**src/rtl/tt_um_serial_subtractor.sv**
```systemverilog
// Bit-serial 4-bit subtractor (A - B), one bit per clock, LSB first, with a
// start/busy/done handshake on the standard TinyTapeout user-macro pins.
module tt_um_serial_subtractor (
  input  logic [7:0] ui_in,
  output logic [7:0] uo_out,
  input  logic [7:0] uio_in,
  output logic [7:0] uio_out,
  output logic [7:0] uio_oe,
  input  logic       ena,
  input  logic       clk,
  input  logic       rst_n
);

  typedef enum logic [1:0] {
    IDLE  = 2'd0,
    SHIFT = 2'd1,
    DONE  = 2'd2
  } state_t;

  state_t     state_q, state_d;
  logic       start_q, start_d;
  logic [3:0] a_sr_q, a_sr_d;
  logic [3:0] b_sr_q, b_sr_d;
  logic [3:0] d_sr_q, d_sr_d;
  logic       bw_q, bw_d;
  logic [1:0] cnt_q, cnt_d;
  logic [3:0] res_d_q, res_d_d;
  logic       res_bw_q, res_bw_d;
  logic       res_z_q, res_z_d;

  logic       start_rise;
  logic       a0, b0, diff_bit, bw_next;
  logic [3:0] d_shifted;

  logic       unused_ok;
  assign unused_ok = &{1'b0, uio_in[7:1]};

  always_ff @(posedge clk or negedge rst_n) begin
    if (!rst_n) begin
      state_q  <= IDLE;
      start_q  <= 1'b0;
      a_sr_q   <= '0;
      b_sr_q   <= '0;
      d_sr_q   <= '0;
      bw_q     <= 1'b0;
      cnt_q    <= '0;
      res_d_q  <= '0;
      res_bw_q <= 1'b0;
      res_z_q  <= 1'b0;
    end else begin
      state_q  <= state_d;
      start_q  <= start_d;
      a_sr_q   <= a_sr_d;
      b_sr_q   <= b_sr_d;
      d_sr_q   <= d_sr_d;
      bw_q     <= bw_d;
      cnt_q    <= cnt_d;
      res_d_q  <= res_d_d;
      res_bw_q <= res_bw_d;
      res_z_q  <= res_z_d;
    end
  end

  always_comb begin
    state_d    = state_q;
    start_d    = start_q;
    a_sr_d     = a_sr_q;
    b_sr_d     = b_sr_q;
    d_sr_d     = d_sr_q;
    bw_d       = bw_q;
    cnt_d      = cnt_q;
    res_d_d    = res_d_q;
    res_bw_d   = res_bw_q;
    res_z_d    = res_z_q;

    start_rise = uio_in[0] & ~start_q;
    a0         = a_sr_q[0];
    b0         = b_sr_q[0];
    diff_bit   = a0 ^ b0 ^ bw_q;
    bw_next    = (~a0 & b0) | (~(a0 ^ b0) & bw_q);
    d_shifted  = {diff_bit, d_sr_q[3:1]};

    // ena low freezes everything, including the start edge detector.
    if (ena) begin
      start_d = uio_in[0];
      case (state_q)
        IDLE, DONE: begin
          if (start_rise) begin
            state_d = SHIFT;
            a_sr_d  = ui_in[3:0];
            b_sr_d  = ui_in[7:4];
            bw_d    = 1'b0;
            cnt_d   = '0;
            d_sr_d  = '0;
          end
        end
        SHIFT: begin
          d_sr_d = d_shifted;
          a_sr_d = {1'b0, a_sr_q[3:1]};
          b_sr_d = {1'b0, b_sr_q[3:1]};
          bw_d   = bw_next;
          cnt_d  = cnt_q + 2'd1;
          if (cnt_q == 2'd3) begin
            state_d  = DONE;
            res_d_d  = d_shifted;
            res_bw_d = bw_next;
            res_z_d  = (d_shifted == 4'd0) & ~bw_next;
          end
        end
        default: state_d = IDLE;
      endcase
    end
  end

  assign uo_out  = {2'b00, res_z_q, res_bw_q, res_d_q};
  assign uio_out = {5'b00000, (state_q == DONE), (state_q == SHIFT), 1'b0};
  assign uio_oe  = 8'b1111_1110;

endmodule
```
**config.mk**
```make
export PLATFORM = asap7
export DESIGN_NAME = tt_um_serial_subtractor
export DESIGN_NICKNAME = d
export VERILOG_FILES = /design/src/rtl/tt_um_serial_subtractor.sv
export SDC_FILE = /design/constraint.sdc
export NUM_CORES = 1
export LEC_CHECK = 0
export BUFFER_PORTS_ARGS = -buffer_cell BUFx2_ASAP7_75t_R
export CORE_UTILIZATION = 54
export CORNER = TC
export CTS_BUF_LIST = BUFx8_ASAP7_75t_R
export DETAILED_ROUTE_END_ITERATION = 12
export GPL_ROUTABILITY_DRIVEN = 0
export HOLD_SLACK_MARGIN = 3.0
export PLACE_DENSITY = 0.83
export SKIP_LAST_GASP = 1
export SLEW_MARGIN = 20
export SYNTH_ARGS = -nofsm -noshare
export SYNTH_HDL_FRONTEND = slang
export SYNTH_SLANG_ARGS = --single-unit
```
**constraint.sdc**
```tcl
# times in ps, capacitances in fF
create_clock -name clk -period 305 [get_ports clk]
set_input_delay 45.75 -clock clk [delete_from_list [all_inputs] [get_ports clk]]
set_output_delay 45.75 -clock clk [all_outputs]
set_load 3 [all_outputs]
```
==> results by stage, run 1 <==
Clocking:
- In this run the number of H-tree levels came out at 1.
- For this design, the sink count on the clock tree is 23.
- The clock passes through at most 2 buffers.
- The number of buffers added for setup after CTS is 0.
- The clock root buffer is BUFx8.
- The clock reaches the later pin of the worst-skew pair after 46 ps.
- The clock slew seen by the registers of the worst setup and hold paths is 16 ps.
- For this design, the CTS-stage hold fixing added 0 buffers.
- The total of cells resized after clock tree synthesis is 0.
- The clock tree from TritonCTS is done.
- The number of clock buffers added by TritonCTS is 3.

Routing:
- The average vias per placed instance is 5.617.
- The detail route stage leaves a number of antenna-violating nets equal to 0.
- The routed layout has 1174 vias.
- The first-iteration detailed-routing DRC count is 45.
- The number of iterations in the first detailed-routing pass is 2.
- The detailed-route wire length is 277 µm.
- The number of remaining DRC errors is 0.
- The routed length per instance is 1.325 µm.

Setup path:
- The critical path required time is 334 ps.
- The classification of the worst setup path is reg2reg.
- Along the worst path, the maximum fanout reaches 3.
- The data arrival time at the worst-slack endpoint is 282 ps.
- The kind of start point of the critical path is a flop.
- STA classifies the critical path endpoint as a flop.

Cells and area:
- The number of diodes added for antenna fixing is 0.
- In the final layout, the share of cells above drive strength 1 is 30.54%.
- The final-stage net count is 188.
- The synthesis-to-layout area growth is 15.78%.
- The sequential cell area in the final layout is 8.719 µm².
- The multi-input gate area in the final layout is 6.240 µm².
- After routing the design area is 21.07 µm².
- Counting the fill cells in the layout gives 167.

Placement:
- Once placement finished, the instance area stood at 20.50 µm².
- Port buffering added 19 buffers.
- Once detailed placement completed, the half-perimeter wirelength came to 207.9 µm.

Timing:
- Setup repair after global routing left no endpoint under its margin.
- The total negative setup slack is 0 ps.
- At the pin with the least slew margin, the transition time is 104.8 ps.
- The clock skew after layout is 1.802 ps.
- The final critical path takes up 83.04% of the cycle.
- The fmax is 3948 MHz.
- The setup violation total in the final timing report is 0.
- The number of failing hold endpoints at the final stage came to 0.
- The final number of max-transition violations was 0.
- The worst slew margin relative to its limit is 67.24%.
- The routed design could run at a clock period as short as 253.3 ps.

Yosys:
- For this run, asynchronously set or reset flops after synthesis account for 100.0%.
- After synthesis, the mean cell area works out to 0.1411 µm².
- The cell count after synthesis came out at 129.
- The cell type with the highest aggregate area in the netlist is DFFASRHQNx1.
- The fraction of post-synthesis cell area in the top cell type by area is 47.92%.
- After synthesis, the netlist uses 31 different library cells.
- In this run, synthesis produced a sequential element count of 23.
- After synthesis, flip-flops and latches occupy 47.92% of the total area.
- For this run, the leading register cell type out of synthesis is DFFASRHQNx1.
- The number of warnings issued by yosys is 1.
- After synthesis the cells add up to 18.20 µm².
- By area the synthesized netlist is led by DFFASRHQNx1, BUFx2, INVx1.

Power:
- In this run the static leakage power is 12.09 nW.
- The worst-case IR drop observed on VDD is 0.01105 V.
- In this run the power density over the cells is 21490 nW/µm².

Floorplanning:
- In this run the vertical extent of the chip is 7.804 µm.
- The initial core utilization is 55.54%.
- The x dimension of the die is 7.804 µm.
- The standard-cell row count is 21.
- For this design the top-level I/O count stands at 43.
- The floorplan die area is 60.90 µm².
- The floorplan step defined a core boundary enclosing 32.76 µm².

GRT:
- Global routing consumed, over all layers together, 5.964% of the routing resources.
- The total overflow left after global routing is 0.
- The largest net degree at the start of global routing is 24.
- The via count of the first global-routing pass came to 1095.
- The global-route wire length before repair is 464 µm.

Hold path:
- The min-delay analysis places its worst path in the category in2async.

Run:
- Across the run, the number of max-cap violations was 0.

Run status:
- The run finished with clean final reports.
cell type report:
cell class,count,area share (%)
Multi-Input combinational cell,56,29.62
Clock buffer,3,2.491
Sequential cell,23,41.38
Inverter,25,5.398
Clock inverter,1,0.2076
Timing Repair Buffer,20,6.990
Tap cell,42,5.813
Tie cell,39,8.097
cells in the mapped netlist, drive strengths merged (2+ instances only):
cell type and number:
AOI21 7, INV 25, AO21 5, DFFASRHQN 23, OA21 6, OA211 6, BUF 23, AO32 4
AO22 2, AND4 2, AND2 2, OR3 6, NAND2 7
layout by cell type, fill, tap and decap left out, types with 2 or more instances in the layout:
master and instances:
AO21x1 4, AO22x2 2, AO32x2 4, AOI21x1 7, BUFx2 19, BUFx8 3, DFFASRHQNx1 23, INVx1 24
NAND2x1 7, OA211x2 6, OA21x2 6, OR3x1 6, TIEHIx1 30, TIELOx1 9
power by group:
group,leakage (nW),internal [mW],switching (mW)
Clock,0.742,0.0342,0.0273
Sequential,4.01,0.146,0.0316
Combinational,7.34,0.103,0.110
worst paths after layout:
kind	end	start	slack, ps	depth (start not counted)
min in group clk	a_sr_q[3]	ui_in[3]	21	2
max in group asynchronous	b_sr_q[3]	rst_n	270	1
hold / removal	res_d_q[1]	rst_n	13	1
setup reg to reg	res_z_q	b_sr_q[0]	52	5
setup / recovery	res_z_q	b_sr_q[0]	52	5
hold reg to reg	a_sr_q[2]	a_sr_q[2]	58	1
per-stage QoR:
stage / utilization, % / cells / setup slack, ps / power, mW / hold WS (ps)
after global placement: 62.57 / 205 / 55.54 / 0.3896 / 57.52
final: 64.31 / 209 / 51.74 / 0.4527 / 13.29
after floorplan: - / 166 / 69.10 / 0.3771 / 24.59
after CTS: 64.31 / 209 / 49.01 / 0.4535 / 14.91
after detailed placement: 62.57 / 205 / 51.62 / 0.3934 / 58.52
after global routing: 64.31 / 209 / 36.93 / 0.4701 / 13.13
kinds of logic (layout without fill, tap and decap cells):
kind of cell,after synthesis,count (layout),synth area share [%]
adders and majority gates,1,1,1.122
DFF,23,23,47.92
buffers and inverters,48,49,17.31
AOI/OAI and AO/OA,32,32,20.83
and+or+nand+nor,23,23,12.34
other,2,39,0.4808
flip-flops by register name, indices dropped and copies added, names as in the netlist:
register,flops
cnt_q,2
b_sr_q,4
bw_q,1
res_bw_q,1
a_sr_q,4
state_q,2
res_z_q,1
start_q,1
d_sr_q,3
res_d_q,4
worst max-delay path, stage by stage (launching register included):
cell	delay (ps)
DFFASRHQNx1	66
INVx1	22
FAx1	68
INVx1	17
AND5x1	42
OA21x2	22
metal layers:
layer / up-vias / track usage (%) / routed length (µm)
M1: 439 / - / -
M2: 626 / 12.66 / 93
M3: 81 / 11.46 / 132
M4: 28 / 2.292 / 27
M5: 0 / 3.242 / 23
M6: 0 / 0 / 0
M7: - / 0 / 0
(Power assumes the default switching activity.)
==> run 2: changes to the inputs <==
Clock period 305 ps to 265 ps, I/O delays scaled along.
==> results by stage, run 2 (synthesis results as in run 1) <==
Run status:
- Run status: finished, final reports clean (unchanged).

Setup path:
- The longest individual stage delay on the worst path is 70 ps (was 68 ps).
- The cell with the largest stage delay on the worst path is FAx1 (unchanged).
- The largest driver fanout on the critical path came to 3 (unchanged).
- The critical path required time is 293 ps (was 334 ps).
- The kind of start point of the critical path is a flop (unchanged).
- The kind of end point of the critical path is a flop (unchanged).
- The data arrival time at the worst-slack endpoint is 280 ps (was 282 ps).
- The classification of the worst setup path is reg2reg (unchanged).
- Ordered list of cells on the worst path: INVx1 -> FAx1 -> INVx1 -> AND5x1 -> OA21x2 (unchanged).
- The dominant cell type by count on the critical path is INVx1 (unchanged).
- The worst-case reg-to-reg path depth was 5 (unchanged).

Timing:
- The worst-margin pin slew came to 100.2 ps (was 104.8 ps).
- The total negative setup slack is 0 ps (unchanged).
- The worst slew margin relative to its limit is 68.69% (was 67.24%).
- The minimum hold slack came to 6.697 ps (was 13.29 ps).
- The number of failing hold endpoints at the final stage came to 0 (unchanged).
- The period utilization is 94.98% (was 83.04%).
- The clock skew after layout is 1.853 ps (was 1.802 ps).
- The final worst slack was 13.29 ps (was 51.74 ps).
- The setup violation total in the final timing report is 0 (unchanged).
- Setup repair after global routing missed its margin: false (unchanged).
- The shortest clock period the worst path allows after layout is 251.7 ps (was 253.3 ps).
- The fmax is 3973 MHz (was 3948 MHz).
- The final number of max-transition violations is 0 (unchanged).

Power:
- The power density over the cells is 24850 nW/µm² (was 21490 nW/µm²).
- The power spent charging and discharging nets came to 197.4 µW (was 169.3 µW).
- The part of the total power dissipated in combinational logic is 47.5% (was 47.2%).
- The proportion of power drawn by flip-flops and latches is 39.0% (was 39.2%).
- The maximum VDD drop is 0.01267 V (was 0.01105 V).
- The share of total power consumed by net switching is 37.55% (was 37.40%).
- The total leakage power came to 12.20 nW (was 12.09 nW).
- The internal portion of total power is 328.3 µW (was 283.4 µW).
- The clock network fraction of total power is 13.4% (was 13.6%).

GRT:
- The via count of the first global-routing pass is 1189 (was 1095).
- The total overflow reported by the global router is 0 (unchanged).
- The largest net degree at the start of global routing is 24 (unchanged).
- The global-route wire length before repair was 502 µm (was 464 µm).
- The total global routing track utilization is 6.497% (was 5.964%).

Clocking:
- The clock slew seen by the registers of the worst setup and hold paths is 16 ps (about the same).
- The total of cells resized after clock tree synthesis is 0 (unchanged).
- The count of hold buffers inserted by post-cts repair was 0 (unchanged).
- The clock root buffer is BUFx8 (unchanged).
- The clock latency reported for the late side of the worst-skew pair is 45 ps (was 46 ps).
- The level count of the clock H-tree is 1 (unchanged).
- The total clock sinks is 23 (unchanged).
- The clock tree from TritonCTS is done (unchanged).
- The number of buffers added for setup after CTS is 0 (unchanged).
- The number of buffers added by the clock tree synthesis step is 3 (unchanged).
- The buffer depth of the longest clock path came to 2 (unchanged).

Cells and area:
- The number of diodes added for antenna fixing is 0 (unchanged).
- Commonest cells after routing, fill and taps aside: TIEHIx1, INVx1, DFFASRHQNx1 (unchanged).
- The layout filler cell count was 171 (was 167).
- Registers with the most flip-flops: a_sr_q x4, b_sr_q x4, res_d_q x4 (unchanged).
- The most common cell after layout, fill and taps aside was TIEHIx1 (unchanged).
- The post-route non-filler standard cell count was 210 (was 209).
- The synthesis-to-layout area growth is 16.27% (was 15.78%).
- The final-stage net count is 189 (was 188).
- The layout cell share with drive strength beyond 1 was 30.95% (was 30.54%).
- The post-route standard cell area excluding fillers is 21.16 µm² (was 21.07 µm²).

Floorplanning:
- The I/O pin total came to 43 (unchanged).
- The initial core utilization was 55.54% (unchanged).
- The standard-cell row count came to 21 (unchanged).
- The height of the chip is 7.804 µm (unchanged).
- The area of the core region is 32.76 µm² (unchanged).
- The floorplan die area is 60.90 µm² (unchanged).
- The x dimension of the die is 7.804 µm (unchanged).

Routing:
- The routed length per instance is 1.390 µm (was 1.325 µm).
- The first-iteration detailed-routing DRC count came to 44 (was 45).
- The number of iterations in the first detailed-routing pass was 4 (was 2).
- The number of vias after detailed routing is 1193 (was 1174).
- The detailed-route wire length is 292 µm (was 277 µm).
- The number of remaining DRC errors is 0 (unchanged).
- The average vias per placed instance is 5.681 (was 5.617).
- The remaining number of nets flagged by the antenna check after routing is 0 (unchanged).

Hold path:
- The type of the most critical hold path is in2async (unchanged).

Placement:
- The HPWL after detailed placement is 221.1 µm (was 207.9 µm).
- The setup slack at placement is 11.71 ps (was 51.62 ps).
- The placed standard-cell area is 20.59 µm² (was 20.50 µm²).
- The number of cells after detailed placement is 206 (was 205).
- The total of buffers placed on input and output ports was 19 (unchanged).

Run:
- The number of maximum-capacitance constraint violations is 0 (unchanged).
==> run 2: changes by cell type in the layout (fill, tap and decap cells not counted), sizes merged <==
cell / change
BUF: +1
==> run 2: path summary, 6_finish.rpt <==
kind / from / end / slack, ps
max in group asynchronous: rst_n / res_z_q / 235
min in group clk: ui_in[3] / a_sr_q[3] / 15
worst max register to register: b_sr_q[0] / res_z_q / 13
worst min register to register: b_sr_q[0] / b_sr_q[0] / 57
worst max-delay path: b_sr_q[0] / res_z_q / 13
worst min-delay path: rst_n / start_q / 7
==> run 2: area by class of cell <==
cell class / count / area (µm²) / area share, %
multi-input combinational: 56 / 6.240 / 29.50
timing repair buffer: 21 / 1.560 / 7.374
tie: 39 / 1.706 / 8.063
inverter: 25 / 1.137 / 5.376
clock inverter: 1 / 0.04374 / 0.2068
sequential: 23 / 8.719 / 41.21
clock buffer: 3 / 0.5249 / 2.481
tap: 42 / 1.225 / 5.789
==> run 2: critical path, delay by kind of cell, from the launching register on <==
family          cells  cell delay [ps]
fa+ha+maj           1               70
simple gates        1               42
compound gates      1               22
buf+inv             2               37
flops               1               64
==> run 2: metal layers <==
metal	GRT usage, %	wire length [µm]	vias to the layer above
M2	12.79	90	631
M1	-	-	441
M4	2.500	31	31
M3	12.74	144	90
M7	0	0	-
M6	0	0	0
M5	4.251	27	0
==> run 2: stage by stage <==
stage                     power [mW]  util, %
final                         0.5257    64.58
after global routing          0.5462    64.58
after CTS                     0.5268    64.58
after detailed placement      0.4568    62.84
after global placement        0.4511    62.84
after floorplan               0.4340        -
==> run 2: power groups by stage <==
stage | logic (mW) | clock network [mW] | registers, mW
after detailed placement | 0.249 | 0 | 0.208
final | 0.250 | 0.0706 | 0.205
after CTS | 0.250 | 0.0713 | 0.206
after global placement | 0.245 | 0 | 0.206
after floorplan | 0.233 | 0 | 0.201
after global routing | 0.263 | 0.0740 | 0.209
==> run 3: changes to the inputs <==
Clock period 265 ps to 242 ps, I/O delays scaled along.
==> results by stage, run 3 (synthesis results as in run 1) <==
Run status:
- Run status: finished, final reports clean (unchanged).

Floorplanning:
- The height of the chip was 7.804 µm (unchanged).
- The I/O pin total is 43 (unchanged).
- The initial core utilization is 55.54% (unchanged).
- The x dimension of the die is 7.804 µm (unchanged).
- The floorplan die area is 60.90 µm² (unchanged).
- The standard-cell row count is 21 (unchanged).
- The area of the core region was 32.76 µm² (unchanged).

Placement:
- The number of cells after detailed placement is 212 (was 206).
- The setup slack at placement is 4.829 ps (was 11.71 ps).
- The placed standard-cell area came to 21.11 µm² (was 20.59 µm²).
- The HPWL after detailed placement is 214 µm (was 221.1 µm).
- The total of buffers placed on input and output ports is 19 (unchanged).

Timing:
- The worst-margin pin slew is 99.31 ps (was 100.2 ps).
- The minimum hold slack came to 4.562 ps (was 6.697 ps).
- The setup violation total in the final timing report was 0 (unchanged).
- The final worst slack was 3.919 ps (was 13.29 ps).
- The period utilization is 98.38% (was 94.98%).
- The clock skew after layout is 1.558 ps (was 1.853 ps).
- The fmax was 4200 MHz (was 3973 MHz).
- The worst slew margin relative to its limit is 68.97% (was 68.69%).
- The shortest clock period the worst path allows after layout is 238.1 ps (was 251.7 ps).
- The number of failing hold endpoints at the final stage is 0 (unchanged).
- The total negative setup slack is 0 ps (unchanged).
- The final number of max-transition violations came to 0 (unchanged).
- Setup repair after global routing missed its margin: true (was false).

Cells and area:
- The synthesis-to-layout area growth is 22.43% (was 16.27%).
- The layout cell share with drive strength beyond 1 is 36.11% (was 30.95%).
- Commonest cells after routing, fill and taps aside: TIEHIx1, INVx1, DFFASRHQNx1 (unchanged).
- The most common cell after layout, fill and taps aside is TIEHIx1 (unchanged).
- The final-stage net count came to 201 (was 189).
- The post-route non-filler standard cell count is 222 (was 210).
- Registers with the most flip-flops: a_sr_q x4, b_sr_q x4, res_d_q x4 (unchanged).
- The post-route standard cell area excluding fillers is 22.28 µm² (was 21.16 µm²).
- The number of diodes added for antenna fixing is 0 (unchanged).

GRT:
- The total overflow reported by the global router is 0 (unchanged).
- The largest net degree at the start of global routing is 24 (unchanged).
- The global-route wire length before repair is 467 µm (was 502 µm).
- The fraction of M4 tracks used by global routing is 2.431% (was 2.500%).
- The via count of the first global-routing pass came to 1129 (was 1189).
- The most heavily used metal layer in global routing is M2 (unchanged).
- The total global routing track utilization is 5.892% (was 6.497%).
- The M2 usage is 12.35% (was 12.79%).
- The M3 track utilization from global routing is 11.51% (was 12.74%).

Clocking:
- The number of buffers added by the clock tree synthesis step is 3 (unchanged).
- The clock slew seen by the registers of the worst setup and hold paths is 16 ps (about the same).
- The buffer depth of the longest clock path is 2 (unchanged).
- The clock latency reported for the late side of the worst-skew pair is 45 ps (about the same).
- The level count of the clock H-tree is 1 (unchanged).
- The clock root buffer is BUFx8 (unchanged).
- The count of hold buffers inserted by post-cts repair is 0 (unchanged).
- The clock tree from TritonCTS is done (unchanged).
- The total clock sinks was 23 (unchanged).

Routing:
- The remaining number of nets flagged by the antenna check after routing is 0 (unchanged).
- The M4 wire length is 24 µm (was 31 µm).
- The routed length per instance was 1.257 µm (was 1.390 µm).
- The number of iterations in the first detailed-routing pass is 3 (was 4).
- The detailed-route wire length came to 279 µm (was 292 µm).
- The routed length on M2 is 95 µm (was 90 µm).
- The M3 wire length came to 137 µm (was 144 µm).
- The first-iteration detailed-routing DRC count is 26 (was 44).
- The number of vias after detailed routing is 1181 (was 1193).
- The number of remaining DRC errors is 0 (unchanged).
- The average vias per placed instance is 5.320 (was 5.681).

Setup path:
- The data arrival time at the worst-slack endpoint was 267 ps (was 280 ps).
- The number of cells on the critical path came to 5 (unchanged).
- Ordered list of cells on the worst path: INVx2 -> BUFx3 -> OR4x2 -> NAND2x1 -> OA21x2 (was INVx1 -> FAx1 -> INVx1 -> AND5x1 -> OA21x2).
- The kind of start point of the critical path is a flop (unchanged).
- The largest driver fanout on the critical path is 13 (was 3).
- The kind of end point of the critical path is a flop (unchanged).
- The critical path required time is 271 ps (was 293 ps).
- The startpoint of the lowest-slack register-to-register path is state_q[1] (was b_sr_q[0]).
- The reg-to-reg setup timing slack was 4 ps (was 13 ps).
- The destination of the worst register-to-register timing path was res_d_q[1] (was res_z_q).
- The longest individual stage delay on the worst path is 75 ps (was 70 ps).
- The cell type group with the largest total delay on the critical path was simple AND/OR/NAND/NOR gates (was adder cells).
- The cell with the largest stage delay on the worst path is DFFASRHQNx1 (was FAx1).
- The classification of the worst setup path is reg2reg (unchanged).
- The buffers plus inverters on the worst setup path is 2 (unchanged).
- The worst-case reg-to-reg path depth is 5 (unchanged).

Run:
- The number of maximum-capacitance constraint violations is 0 (unchanged).

Power:
- The maximum VDD drop is 0.01524 V (was 0.01267 V).
- The total leakage power came to 14.04 nW (was 12.20 nW).
- The power density over the cells was 27720 nW/µm² (was 24850 nW/µm²).

Hold path:
- The type of the most critical hold path is in2async (unchanged).
run 3: cell types whose count changed in the layout (fill, tap and decap cells not counted):
cell	change
BUFx3	+11
BUFx6f	+1
INVx1	-1
INVx2	+1
run 3: area by class of cell:
| cell class | instances | area [µm²] |
|---|---|---|
| tie | 39 | 1.706 |
| tap | 42 | 1.225 |
| clock buffer | 3 | 0.5249 |
| clock inverter | 1 | 0.04374 |
| timing repair buffer | 33 | 2.668 |
| multi-input combinational | 56 | 6.240 |
| fill | 165 | 10.48 |
| inverter | 25 | 1.152 |
| sequential | 23 | 8.719 |
run 3: repair_timing:
action                     CTS  global route
setup endpoints to repair    1             3
pin swaps                    0             2
setup buffers                1             5
resized for setup            0             3
run 3: layer usage:
layer	vias up	share of wire, %
M7	-	0
M6	0	0
M5	0	7.9
M4	28	8.6
M3	65	49
M2	623	34
M1	465	-
run 3: stage by stage:
stage | total power, mW | utilization, %
2_1_floorplan | 0.4753 | -
3_3_place_gp | 0.5167 | 64.44
3_5_place_dp | 0.5211 | 64.44
4_1_cts | 0.6007 | 66.44
5_1_grt | 0.6404 | 68.00
6_report | 0.6176 | 68.00
run 3: how the worst max path moves through the flow:
| stage | endpoint | start |
|---|---|---|
| final | res_d_q[1] | state_q[1] |
| after floorplan | res_z_q | b_sr_q[0] |
| after global routing | res_d_q[2] | state_q[1] |
| after CTS | uio_out[2] | state_q[1] |
| after global placement | res_z_q | b_sr_q[0] |
| after detailed placement | res_z_q | b_sr_q[0] |
run 3: power by group:
part | switching, mW | leakage, nW | total [mW] | internal (mW)
Clock | 0.0343 | 0.742 | 0.0774 | 0.0431
Combinational | 0.151 | 9.29 | 0.319 | 0.167
Sequential | 0.0377 | 4.01 | 0.221 | 0.184
